===== src/rtl/rf_write_port_arbiter.sv =====
// Arbitrates the single register-file write port between in-order writeback and
// a small FIFO of long-latency results, with a starvation guard for the FIFO.
module rf_write_port_arbiter #(
  parameter int DATA_W       = 16,
  parameter int IDX_W        = 5,
  parameter int DEPTH        = 2,
  parameter int STARVE_LIMIT = 4
) (
  input  logic                     clk,
  input  logic                     rst,
  input  logic [IDX_W-1:0]         wb_index,
  input  logic [DATA_W-1:0]        wb_data,
  input  logic                     wb_en,
  output logic                     wb_stall,
  input  logic                     lu_valid,
  input  logic [IDX_W-1:0]         lu_index,
  input  logic [DATA_W-1:0]        lu_data,
  output logic                     lu_ready,
  output logic [$clog2(DEPTH):0]   fifo_count,
  output logic [IDX_W-1:0]         write_index_rf,
  output logic [DATA_W-1:0]        write_data_rf,
  output logic                     write_en_rf
);
  localparam int PTR_W = $clog2(DEPTH);
  localparam int CNT_W = PTR_W + 1;
  localparam int STV_W = $clog2(STARVE_LIMIT + 1);
  localparam int ENT_W = IDX_W + DATA_W;
  localparam logic [CNT_W-1:0] DEPTH_C = CNT_W'(DEPTH);
  localparam logic [STV_W-1:0] LIMIT_C = STV_W'(STARVE_LIMIT);

  // Handshake: an lu result is taken on a cycle where lu_valid && lu_ready;
  // writeback is taken when wb_en && !wb_stall, otherwise it holds its inputs.

  logic [ENT_W-1:0]  mem_q [DEPTH];
  logic [ENT_W-1:0]  mem_d [DEPTH];
  logic [PTR_W-1:0]  wr_ptr_q, wr_ptr_d;
  logic [PTR_W-1:0]  rd_ptr_q, rd_ptr_d;
  logic [CNT_W-1:0]  count_q, count_d;
  logic [STV_W-1:0]  starve_q, starve_d;
  logic              en_q, en_d;
  logic [IDX_W-1:0]  idx_q, idx_d;
  logic [DATA_W-1:0] data_q, data_d;

  logic             fifo_ne;
  logic             grant_fifo;
  logic             grant_wb;
  logic             enq;
  logic [ENT_W-1:0] head;

  always_comb begin
    fifo_ne    = (count_q != '0);
    lu_ready   = (count_q < DEPTH_C);
    grant_fifo = fifo_ne && (!wb_en || (starve_q == LIMIT_C));
    grant_wb   = wb_en && !grant_fifo;
    wb_stall   = wb_en && grant_fifo;
    enq        = lu_valid && lu_ready;
    head       = mem_q[rd_ptr_q];

    mem_d    = mem_q;
    wr_ptr_d = wr_ptr_q;
    rd_ptr_d = rd_ptr_q;
    if (enq) begin
      mem_d[wr_ptr_q] = {lu_index, lu_data};
      wr_ptr_d        = wr_ptr_q + PTR_W'(1);
    end
    if (grant_fifo) begin
      rd_ptr_d = rd_ptr_q + PTR_W'(1);
    end

    case ({enq, grant_fifo})
      2'b10:   count_d = count_q + CNT_W'(1);
      2'b01:   count_d = count_q - CNT_W'(1);
      default: count_d = count_q;
    endcase

    // Counts writeback wins only while something is waiting in the FIFO.
    if (grant_fifo || !fifo_ne) begin
      starve_d = '0;
    end else if (grant_wb && (starve_q != LIMIT_C)) begin
      starve_d = starve_q + STV_W'(1);
    end else begin
      starve_d = starve_q;
    end

    en_d   = grant_fifo || grant_wb;
    idx_d  = idx_q;
    data_d = data_q;
    if (grant_fifo) begin
      {idx_d, data_d} = head;
    end else if (grant_wb) begin
      idx_d  = wb_index;
      data_d = wb_data;
    end
  end

  always_ff @(posedge clk or posedge rst) begin
    if (rst) begin
      mem_q    <= '{default: '0};
      wr_ptr_q <= '0;
      rd_ptr_q <= '0;
      count_q  <= '0;
      starve_q <= '0;
      en_q     <= 1'b0;
      idx_q    <= '0;
      data_q   <= '0;
    end else begin
      mem_q    <= mem_d;
      wr_ptr_q <= wr_ptr_d;
      rd_ptr_q <= rd_ptr_d;
      count_q  <= count_d;
      starve_q <= starve_d;
      en_q     <= en_d;
      idx_q    <= idx_d;
      data_q   <= data_d;
    end
  end

  assign fifo_count     = count_q;
  assign write_en_rf    = en_q;
  assign write_index_rf = idx_q;
  assign write_data_rf  = data_q;

endmodule


===== config.mk =====
export PLATFORM = ihp-sg13g2
export DESIGN_NAME = rf_write_port_arbiter
export DESIGN_NICKNAME = d
export VERILOG_FILES = /design/src/rtl/rf_write_port_arbiter.sv
export SDC_FILE = /design/constraint.sdc
export NUM_CORES = 1
export LEC_CHECK = 0
export ABC_AREA = 1
export BUFFER_PORTS_ARGS = -buffer_cell sg13g2_buf_4
export CORE_MARGIN = 20
export CORE_UTILIZATION = 56
export CTS_BUF_LIST = sg13g2_buf_16
export CTS_CLUSTER_SIZE = 5
export DETAILED_ROUTE_END_ITERATION = 10
export GPL_ROUTABILITY_DRIVEN = 0
export GPL_TIMING_DRIVEN = 0
export HOLD_SLACK_MARGIN = 0.05
export PLACE_DENSITY = 0.82
export SLEW_MARGIN = 10
export SYNTH_ARGS = -nofsm -noshare
export SYNTH_HDL_FRONTEND = slang
export SYNTH_SLANG_ARGS = --single-unit

===== constraint.sdc =====
create_clock -name clk -period 1.7 [get_ports clk]
set_input_delay 0 -clock clk [delete_from_list [all_inputs] [get_ports clk]]
set_output_delay 0 -clock clk [all_outputs]
set_load 0.02 [all_outputs]

==> out/qor.json, run 1 <==
{
  "syn_nets": {"value": 465},
  "vdd_drop_max": {"value": 9.55, "unit": "mV"},
  "netlist_cell_types": {"value": 19},
  "cts-root-to-sink-buffers": {"value": 2},
  "worst-r2r-cell-count": {"value": 9},
  "cts_root_buf": {"value": "buf_16"},
  "worst_setup_path_type": {"value": "flip-flop to output pin"},
  "finalWorstSetupSlack": {"value": 394, "unit": "ps"},
  "max_freq": {"value": 766, "unit": "MHz"},
  "finalNetCount": {"value": 627},
  "postCtsResizedCells": {"value": 0},
  "layout_common_cells": {"value": "111 x nand2_1, 72 x buf_4, 71 x dfrbpq_1, 56 x inv_1, 44 x nand3_1"},
  "hp-class": {"value": "input pin to flip-flop"},
  "cts.hold.buffers_added": {"value": 38},
  "pre_cts_slack": {"value": 549, "unit": "ps"},
  "fp.dieW": {"value": 146, "unit": "um"},
  "global_route_wire_length_before_repair": {"value": 23100, "unit": "um"},
  "tritoncts": {"value": "done"},
  "floorplan.tapcells": {"value": 0},
  "fanout_violations": {"value": 1},
  "grt_usage": {"value": 0.0960},
  "detailed_route_drc_error_count": {"value": 0},
  "p_per_area": {"value": 888, "unit": "mW/mm^2"},
  "period_share": {"value": 0.768},
  "failing_checks": {"value": "fanout limit"},
  "placed_cells": {"value": 524},
  "place_hpwl": {"value": 10200, "unit": "um"},
  "drt-total-wl": {"value": 14700, "unit": "um"},
  "filler_cell_count": {"value": 362},
  "start_util": {"value": 0.586},
  "seq_area_frac_synth": {"value": 0.548},
  "slew_headroom": {"value": 0.896},
  "worstPathRequired": {"value": 1700, "unit": "ps"},
  "setup_viol_count_final": {"value": 0},
  "antenna_violations_before_repair": {"value": 0},
  "syn-instance-count": {"value": 419},
  "cts_setup_buffers": {"value": 0},
  "routed_wire_per_std_cell": {"value": 25.0, "unit": "um"},
  "insertion_delay": {"value": 210, "unit": "ps"},
  "drt.antenna.violating_nets": {"value": 0},
  "timing.final.hold_violations": {"value": 0},
  "final.hold.worst_slack": {"value": 57.6, "unit": "ps"},
  "port-buffer-count": {"value": 71},
  "synth-seq-cells": {"value": 71},
  "stdcell_count": {"value": 588},
  "final.min_clock_period": {"value": 1310, "unit": "ps"},
  "syn_area": {"value": 0.00634, "unit": "mm^2"},
  "fin_skew": {"value": 7.85, "unit": "ps"},
  "detailedRoute.firstPassIterationCount": {"value": 4},
  "die_h": {"value": 146, "unit": "um"},
  "route.detailed.vias_per_inst": {"value": 5.73},
  "outcome": {"value": "finished, violations left"},
  "grt_pass1_vias": {"value": 3398},
  "yosys_warnings": {"value": 1},
  "layout.cells.most_common": {"value": "nand2_1"},
  "critPathMaxFanout": {"value": 8},
  "finalSetupTns": {"value": 0, "unit": "ps"},
  "vias": {"value": 3368},
  "cts_sinks": {"value": 71},
  "unrepaired_setup_endpoints_after_global_routing": {"value": "no"},
  "antenna_cells": {"value": 0},
  "cts_max_level": {"value": 4},
  "design.core.area": {"value": 0.0108, "unit": "mm^2"},
  "grt_overflow_total": {"value": 0},
  "drt_iter0_drc": {"value": 280},
  "cap_violations": {"value": 0},
  "numCtsBuffers": {"value": 17},
  "floorplan.die_area": {"value": 0.0214, "unit": "mm^2"},
  "critPathLaunchType": {"value": "flip-flop"},
  "cts.reportedPaths.clkPinSlew": {"value": 20, "unit": "ps"},
  "cp_data_arrival_time": {"value": 1310, "unit": "ps"},
  "areaGrowthSynthToFinish": {"value": 42.8, "unit": "%"},
  "pin_count": {"value": 72},
  "hold-path-cell-count": {"value": 5},
  "row_cnt": {"value": 27},
  "worstSetupEndpointType": {"value": "output pin"},
  "power_consumption": {"value": 8.05, "unit": "mW"},
  "tightest_slew": {"value": 262, "unit": "ps"},
  "final_layout_size_suffix_gt1_frac": {"value": 0.224},
  "postSynthAreaPerCell": {"value": 15.1, "unit": "um^2"},
  "report.final.slew_viol_count": {"value": 0},
  "power_leakage": {"value": 209, "unit": "nW"},
  "largest_net_degree_at_the_start_of_global_routing": {"value": 17}
}
[cell usage after synthesis, drive strengths merged]
cell,number,share of area
nand2,134,0.17
dfrbpq,71,0.55
inv,50,0.044
nand3,44,0.063
nand2b,43,0.061
o21ai,43,0.061
buf,23,0.036
nor2,5,0.0074
xnor2,2,0.0046
a221oi,1,0.0023
nor2b,1,0.0014
nor3,1,0.0014
xor2,1,0.0023
[cells by family after synthesis]
| logic type | synth area share |
|---|---|
| and+or+nand+nor | 0.301 |
| xor gates and xnor gates | 0.00686 |
| DFF | 0.548 |
| buffers and inverters | 0.0798 |
| AOI/OAI and AO/OA | 0.0638 |
[worst max-delay path, cell delays in order (launching register included)]
cell      delay, ps
dfrbpq_1        200
nor2_2           90
nand2_2          70
nand2_2          70
nand2_2         130
buf_8           120
buf_1           200
nor2b_1         100
buf_4           130
[flip-flops by register name (all words and copies together) (netlist names)]
| signal | flops |
|---|---|
| starve_q | 3 |
| mem_q | 42 |
| write_data_rf | 16 |
| write_en_rf | 1 |
| fifo_count | 2 |
| write_index_rf | 5 |
| rd_ptr_q | 1 |
| wr_ptr_q | 1 |
[power by group]
part	internal (mW)	switching, mW	total, mW
logic	1.08	1.31	2.39
clock network	1.46	0.584	2.04
registers	3.34	0.281	3.62
[path summary, 6_finish.rpt]
kind / start / end / slack [ps]
min: wb_data[11] / write_data_rf[11]$_DFFE_PP0P_ / 60
min in group asynchronous: rst / write_en_rf$_DFF_PP0_ / 170
max reg2reg: starve_q[0]$_DFF_PP0_ / write_data_rf[1]$_DFFE_PP0P_ / 510
max in group asynchronous: rst / starve_q[1]$_DFF_PP0_ / 920
max: starve_q[0]$_DFF_PP0_ / wb_stall / 390
min reg2reg: mem_q[8]$_DFFE_PP0P_ / mem_q[8]$_DFFE_PP0P_ / 290
[per-layer routing]
metal / routed length, um / track usage
Metal5: 0 / 0
Metal3: 5920 / 0.133
Metal2: 7940 / 0.268
Metal4: 853 / 0.000862
[cell type report]
class	count	area (um^2)	area share
multi-input cells	275	2360	0.260
flip-flops and latches	71	3480	0.384
inverters	50	278	0.0306
plain buffers	23	229	0.0252
clock inverters	9	49.0	0.00541
repair buffers	143	1900	0.209
clock buffers	17	771	0.0851
[per-stage QoR]
step	util	cell area [um^2]
CTS	0.837	9060
detailed placement	0.704	7620
global placement	0.681	7370
floorplan	-	6340
global route	0.837	9060
finish	0.837	9060
Power figures use the tool's default switching activity.
==> run 2, diff against run 1 <==
- clock period: 1.7 -> 1.3 ns (I/O delays scaled with it)
==> run 2 against run 1 <==
  * The flow still finishes with violations (fanout limit)
  * Largest power group unchanged
  * Register-to-register slack got worse by 410 ps
  * Sequential power is 30% higher
  * Core utilization grew 0.57 points
  * Non-clock buffer count up 5
  * Global-route usage shrank 0.34 points
  * Worst hold slack gained 2.8 ps
  * Combinational power increased by 31%
  * Largest cell class unchanged
  * Critical path depth unchanged
  * Flip-flop and latch count did not move
  * Wire length is 2.9% lower
  * Highest routed layer unchanged
==> out/qor.json, run 2 (same netlist as run 1, synthesis figures left out) <==
{
  "outcome": {"value": "finished, violations left"},
  "failing_checks": {"value": "fanout limit"},
  "vdd_drop_max": {"value": 26.0, "unit": "mV"},
  "largest_net_degree_at_the_start_of_global_routing": {"value": 17},
  "insertion_delay": {"value": 210, "unit": "ps"},
  "critPathMaxFanout": {"value": 8},
  "report.final.slew_viol_count": {"value": 0},
  "design.core.area": {"value": 0.0108, "unit": "mm^2"},
  "largest_reg_flops": {"value": 42},
  "timing.final.hold_violations": {"value": 0},
  "slew_headroom": {"value": 0.900},
  "vias": {"value": 3342},
  "power_leakage": {"value": 204, "unit": "nW"},
  "global_route_wire_length_before_repair": {"value": 22200, "unit": "um"},
  "cap_violations": {"value": 0},
  "worstPathRequired": {"value": 1300, "unit": "ps"},
  "die_h": {"value": 146, "unit": "um"},
  "route.detailed.vias_per_inst": {"value": 5.64},
  "finalNetCount": {"value": 632},
  "min-delay-start": {"value": "wb_data[9]"},
  "final.min_clock_period": {"value": 1230, "unit": "ps"},
  "detailedRoute.firstPassIterationCount": {"value": 4},
  "power_consumption": {"value": 10.5, "unit": "mW"},
  "numCtsBuffers": {"value": 17},
  "pin_count": {"value": 72},
  "layout.cells.most_common": {"value": "nand2_1"},
  "wl_metal3": {"value": 5820, "unit": "um"},
  "final.hold.worst_slack": {"value": 60.4, "unit": "ps"},
  "port-buffer-count": {"value": 71},
  "fin_skew": {"value": 10.2, "unit": "ps"},
  "period_share": {"value": 0.944},
  "final_layout_size_suffix_gt1_frac": {"value": 0.228},
  "cts_sinks": {"value": 71},
  "cts_root_buf": {"value": "buf_16"},
  "max_freq": {"value": 815, "unit": "MHz"},
  "setup_viol_count_final": {"value": 0},
  "start_util": {"value": 0.586},
  "filler_cell_count": {"value": 370},
  "cts.reportedPaths.clkPinSlew": {"value": 20, "unit": "ps"},
  "worst_r2r_startpoint": {"value": "starve_q[0]$_DFF_PP0_"},
  "cts-root-to-sink-buffers": {"value": 2},
  "floorplan.die_area": {"value": 0.0214, "unit": "mm^2"},
  "row_cnt": {"value": 27},
  "setup.worst_path.start": {"value": "starve_q[0]$_DFF_PP0_"},
  "finalSetupTns": {"value": 0, "unit": "ps"},
  "grt_usage": {"value": 0.0926},
  "fp.dieW": {"value": 146, "unit": "um"},
  "cp_data_arrival_time": {"value": 1230, "unit": "ps"},
  "postPlaceCellArea": {"value": 0.00763, "unit": "mm^2"},
  "routed_wire_per_std_cell": {"value": 24.1, "unit": "um"},
  "place_hpwl": {"value": 10100, "unit": "um"},
  "wirelength_metal2": {"value": 7890, "unit": "um"},
  "worst_setup_path_type": {"value": "flip-flop to output pin"},
  "detailed_route_drc_error_count": {"value": 0},
  "tritoncts": {"value": "done"},
  "worstSetupEndpointType": {"value": "output pin"},
  "grt_pass1_vias": {"value": 3319},
  "p_per_area": {"value": 1150, "unit": "mW/mm^2"},
  "fanout_violations": {"value": 1},
  "tightest_slew": {"value": 251, "unit": "ps"},
  "floorplan.tapcells": {"value": 0},
  "regMostFlops": {"value": "mem_q"},
  "grt_overflow_total": {"value": 0},
  "hp-class": {"value": "input pin to flip-flop"},
  "critPathLaunchType": {"value": "flip-flop"},
  "layout_cell_area_excl_fill": {"value": 0.00912, "unit": "mm^2"},
  "unrepaired_setup_endpoints_after_global_routing": {"value": "no"},
  "register_area": {"value": 0.00348, "unit": "mm^2"},
  "layout_common_cells": {"value": "111 x nand2_1, 72 x buf_4, 71 x dfrbpq_1, 55 x inv_1"},
  "antenna_violations_before_repair": {"value": 0},
  "multi_input_area": {"value": 0.00236, "unit": "mm^2"},
  "drt_iter0_drc": {"value": 229},
  "route.metal4.wl": {"value": 572, "unit": "um"},
  "antenna_cells": {"value": 0},
  "cts_max_level": {"value": 4},
  "drt.antenna.violating_nets": {"value": 0},
  "drt-total-wl": {"value": 14300, "unit": "um"},
  "areaGrowthSynthToFinish": {"value": 43.8, "unit": "%"}
}
==> run 2: layout make-up <==
class                           count  share of cell area
Clock buffer                       17              0.0845
Timing Repair Buffer              148               0.214
Sequential cell                    71               0.381
Multi-Input combinational cell    275               0.259
Buffer                             23              0.0251
Clock inverter                      9             0.00537
Inverter                           50              0.0306
==> run 2: path summary, 6_finish.rpt <==
kind	end	slack, ps	depth (start not counted)
min reg2reg	mem_q[32]$_DFFE_PP0P_	290	2
min	write_data_rf[9]$_DFFE_PP0P_	60	5
min in group asynchronous	write_en_rf$_DFF_PP0_	130	3
max reg2reg	write_index_rf[0]$_DFFE_PP0P_	100	9
max in group asynchronous	mem_q[29]$_DFFE_PP0P_	650	5
max	wb_stall	70	8
==> run 2: critical path, cell delays in order, from the launching register on <==
cell and delay, ps:
dfrbpq_1 190, nor2_2 90, nand2_2 70, nand2_2 70, nand2_2 110, buf_8 110
buf_2 150, nor2b_2 90, buf_4 120
==> run 2: power breakdown <==
group	internal, mW	switching (mW)
Combinational	1.42	1.70
Sequential	4.37	0.352
Clock	1.90	0.740
==> run 2: per-stage QoR <==
step | utilization | setup slack (ps) | instances
5_1_grt | 0.843 | 16.6 | 593
2_1_floorplan | - | 412 | 419
3_3_place_gp | 0.681 | 189 | 490
4_1_cts | 0.841 | 22.4 | 591
6_report | 0.843 | 73.2 | 593
3_5_place_dp | 0.705 | 153 | 525
==> run 2: per-layer routing <==
| metal | global-route usage | part of all wire |
|---|---|---|
| Metal2 | 0.253 | 0.55 |
| Metal4 | 0.00194 | 0.040 |
| Metal5 | 0 | 0 |
| Metal3 | 0.131 | 0.41 |
==> run 2: repair_timing <==
item                                    4_1_cts  5_1_grt
gates cloned                                  0        0
endpoints found under the hold margin        64        0
gates resized for setup                       1        1
hold buffers                                 40        0
setup buffers                                 0        2
endpoints found under the setup margin        1        1
==> run 3, diff against run 2 <==
- REMOVE_ABC_BUFFERS: default -> 1
==> run 3 against run 2 <==
  * The run still ends with fanout limit unresolved
  * Combinational power is 6% higher
  * Flip-flop and latch count is the same
  * Register-to-register slack got worse by 50 ps
  * Largest cell class unchanged
  * Non-clock buffer count shrank 7
  * Core utilization up 0.23 points
  * Fmax is 2.0% lower
  * Clock skew shrank 4.7 ps
  * Clock power up 3%
==> out/qor.json, run 3 (same netlist as run 1, synthesis figures left out) <==
{
  "critical_path.cell_chain": {"value": "inv_2, nand2_2, inv_2, nand2_2, buf_1, buf_1, nand2_1, o21ai_1"},
  "fin_skew": {"value": 5.45, "unit": "ps"},
  "cts_sinks": {"value": 71},
  "final_layout_size_suffix_gt1_frac": {"value": 0.229},
  "crit_path_max_incr_delay": {"value": 260, "unit": "ps"},
  "design.core.area": {"value": 0.0108, "unit": "mm^2"},
  "floorplan.tapcells": {"value": 0},
  "regMostFlops": {"value": "mem_q"},
  "rr_endpoint": {"value": "mem_q[18]$_DFFE_PP0P_"},
  "reg2reg_setup_slack": {"value": 50, "unit": "ps"},
  "route.detailed.vias_per_inst": {"value": 6.06},
  "antenna_cells": {"value": 0},
  "hold-path-cell-count": {"value": 5},
  "critical_path.n_buffers_inverters": {"value": 4},
  "port-buffer-count": {"value": 71},
  "setup_viol_count_final": {"value": 0},
  "period_share": {"value": 0.963},
  "min-delay-start": {"value": "wb_data[6]"},
  "final.hold.worst_slack": {"value": 68.2, "unit": "ps"},
  "antenna_violations_before_repair": {"value": 0},
  "worst-r2r-cell-count": {"value": 8},
  "drt.antenna.violating_nets": {"value": 0},
  "drt_iter0_drc": {"value": 341},
  "critPathTopFamily": {"value": "buffers and inverters"},
  "report.final.slew_viol_count": {"value": 0},
  "finalNetCount": {"value": 625},
  "stdcell_count": {"value": 586},
  "critPathMaxFanout": {"value": 8},
  "vdd_drop_max": {"value": 11.8, "unit": "mV"},
  "layout.cells.most_common": {"value": "nand2_1"},
  "worst_setup_path_type": {"value": "flip-flop to flip-flop"},
  "tritoncts": {"value": "done"},
  "hp-class": {"value": "input pin to flip-flop"},
  "largest_net_degree_at_the_start_of_global_routing": {"value": 17},
  "cts-root-to-sink-buffers": {"value": 2},
  "timing.hold.worst_endpoint": {"value": "write_data_rf[6]$_DFFE_PP0P_"},
  "row_cnt": {"value": 27},
  "worst_r2r_startpoint": {"value": "fifo_count[1]$_DFFE_PP0P_"},
  "grt_overflow_total": {"value": 0},
  "areaGrowthSynthToFinish": {"value": 44.2, "unit": "%"},
  "slew_headroom": {"value": 0.897},
  "layout.core_utilization": {"value": 0.845},
  "pin_count": {"value": 72},
  "critPathLaunchType": {"value": "flip-flop"},
  "vias": {"value": 3553},
  "worstSetupEndpointType": {"value": "flip-flop"},
  "die_h": {"value": 146, "unit": "um"},
  "fanout_violations": {"value": 1},
  "grt_pass1_vias": {"value": 3565},
  "start_util": {"value": 0.586},
  "cts_max_level": {"value": 4},
  "failing_checks": {"value": "fanout limit"},
  "placed_cells": {"value": 521},
  "p_per_area": {"value": 1170, "unit": "mW/mm^2"},
  "tightest_slew": {"value": 259, "unit": "ps"},
  "cts_root_buf": {"value": "buf_16"},
  "final.min_clock_period": {"value": 1250, "unit": "ps"},
  "drt-total-wl": {"value": 16300, "unit": "um"},
  "finalSetupTns": {"value": 0, "unit": "ps"},
  "cp_data_arrival_time": {"value": 1310, "unit": "ps"},
  "routed_wire_per_std_cell": {"value": 27.8, "unit": "um"},
  "fp.dieW": {"value": 146, "unit": "um"},
  "global_route_wire_length_before_repair": {"value": 25200, "unit": "um"},
  "cap_violations": {"value": 0},
  "cts.reportedPaths.clkPinSlew": {"value": 20, "unit": "ps"},
  "numCtsBuffers": {"value": 17},
  "floorplan.die_area": {"value": 0.0214, "unit": "mm^2"},
  "cpMaxStageDelayCell": {"value": "buf_1"},
  "unrepaired_setup_endpoints_after_global_routing": {"value": "no"},
  "grt_usage": {"value": 0.107},
  "detailedRoute.firstPassIterationCount": {"value": 4},
  "largest_reg_flops": {"value": 42},
  "outcome": {"value": "finished, violations left"},
  "detailed_route_drc_error_count": {"value": 0},
  "power_leakage": {"value": 208, "unit": "nW"},
  "timing.final.hold_violations": {"value": 0},
  "worstPathRequired": {"value": 1360, "unit": "ps"},
  "place_hpwl": {"value": 10100, "unit": "um"},
  "max_freq": {"value": 799, "unit": "MHz"},
  "insertion_delay": {"value": 210, "unit": "ps"},
  "layout_common_cells": {"value": "111 x nand2_1, 78 x buf_4, 71 x dfrbpq_1, 54 x inv_1, 44 x nand3_1"}
}
==> run 3: cell types whose count changed in the layout (fill, tap and decap cells not counted), sizes merged <==
cell and delta:
buf -9, dlygate4sd3 +2
==> run 3: cell type report <==
class	count	area [um^2]
inverters	50	281
flip-flops and latches	71	3480
repair buffers	164	2210
multi-input cells	275	2360
fillers	343	1680
clock buffers	17	771
clock inverters	9	49.0
==> run 3: how the worst max path moves through the flow <==
| stage | startpoint | endpoint | slack, ps | cells past startpoint |
|---|---|---|---|---|
| after global placement | rst | write_data_rf[13]$_DFFE_PP0P_ | -620 | 2 |
| after CTS | rd_ptr_q$_DFFE_PP0P_ | write_data_rf[9]$_DFFE_PP0P_ | 2 | 9 |
| after floorplan | rst | fifo_count[0]$_DFFE_PP0P_ | -150 | 1 |
| after global routing | starve_q[0]$_DFF_PP0_ | wb_stall | 4 | 8 |
| final | fifo_count[1]$_DFFE_PP0P_ | mem_q[18]$_DFFE_PP0P_ | 50 | 8 |
| after detailed placement | fifo_count[1]$_DFFE_PP0P_ | write_data_rf[2]$_DFFE_PP0P_ | -410 | 12 |
==> run 3: where the power goes <==
| group | total, mW | internal, mW | switching, mW |
|---|---|---|---|
| clock | 2.71 | 1.90 | 0.802 |
| combinational | 3.30 | 1.47 | 1.84 |
| sequential | 4.73 | 4.37 | 0.368 |
==> run 3: per-layer routing <==
| metal | up-vias | wire [um] | track usage |
|---|---|---|---|
| Metal5 | - | 27 | 0 |
| Metal4 | 10 | 1670 | 0.0181 |
| Metal3 | 238 | 6160 | 0.142 |
| Metal2 | 1621 | 8440 | 0.288 |
| Metal1 | 1684 | - | - |
==> run 3: what timing repair did <==
action	CTS	global route
setup endpoints to repair	24	28
hold endpoints to repair	65	1
setup buffers	1	2
gates resized for setup	24	8
hold buffers	41	1
pin swaps	1	1
==> run 3: worst reg2reg max path: stages (launching register included) <==
cell and delay [ps]:
dfrbpq_1 210, inv_2 60, nand2_2 60, inv_2 40, nand2_2 50, buf_1 190
buf_1 260, nand2_1 150, o21ai_1 90
==> run 3: metrics by stage <==
stage / cell area (um^2) / worst slack, ps / power, mW
floorplan: 6110 / -146 / 6.34
global placement: 7150 / -624 / 7.28
global route: 9150 / 3.78 / 11.2
finish: 9150 / 48.0 / 10.7
detailed placement: 7540 / -414 / 7.62
CTS: 9100 / 1.54 / 10.5
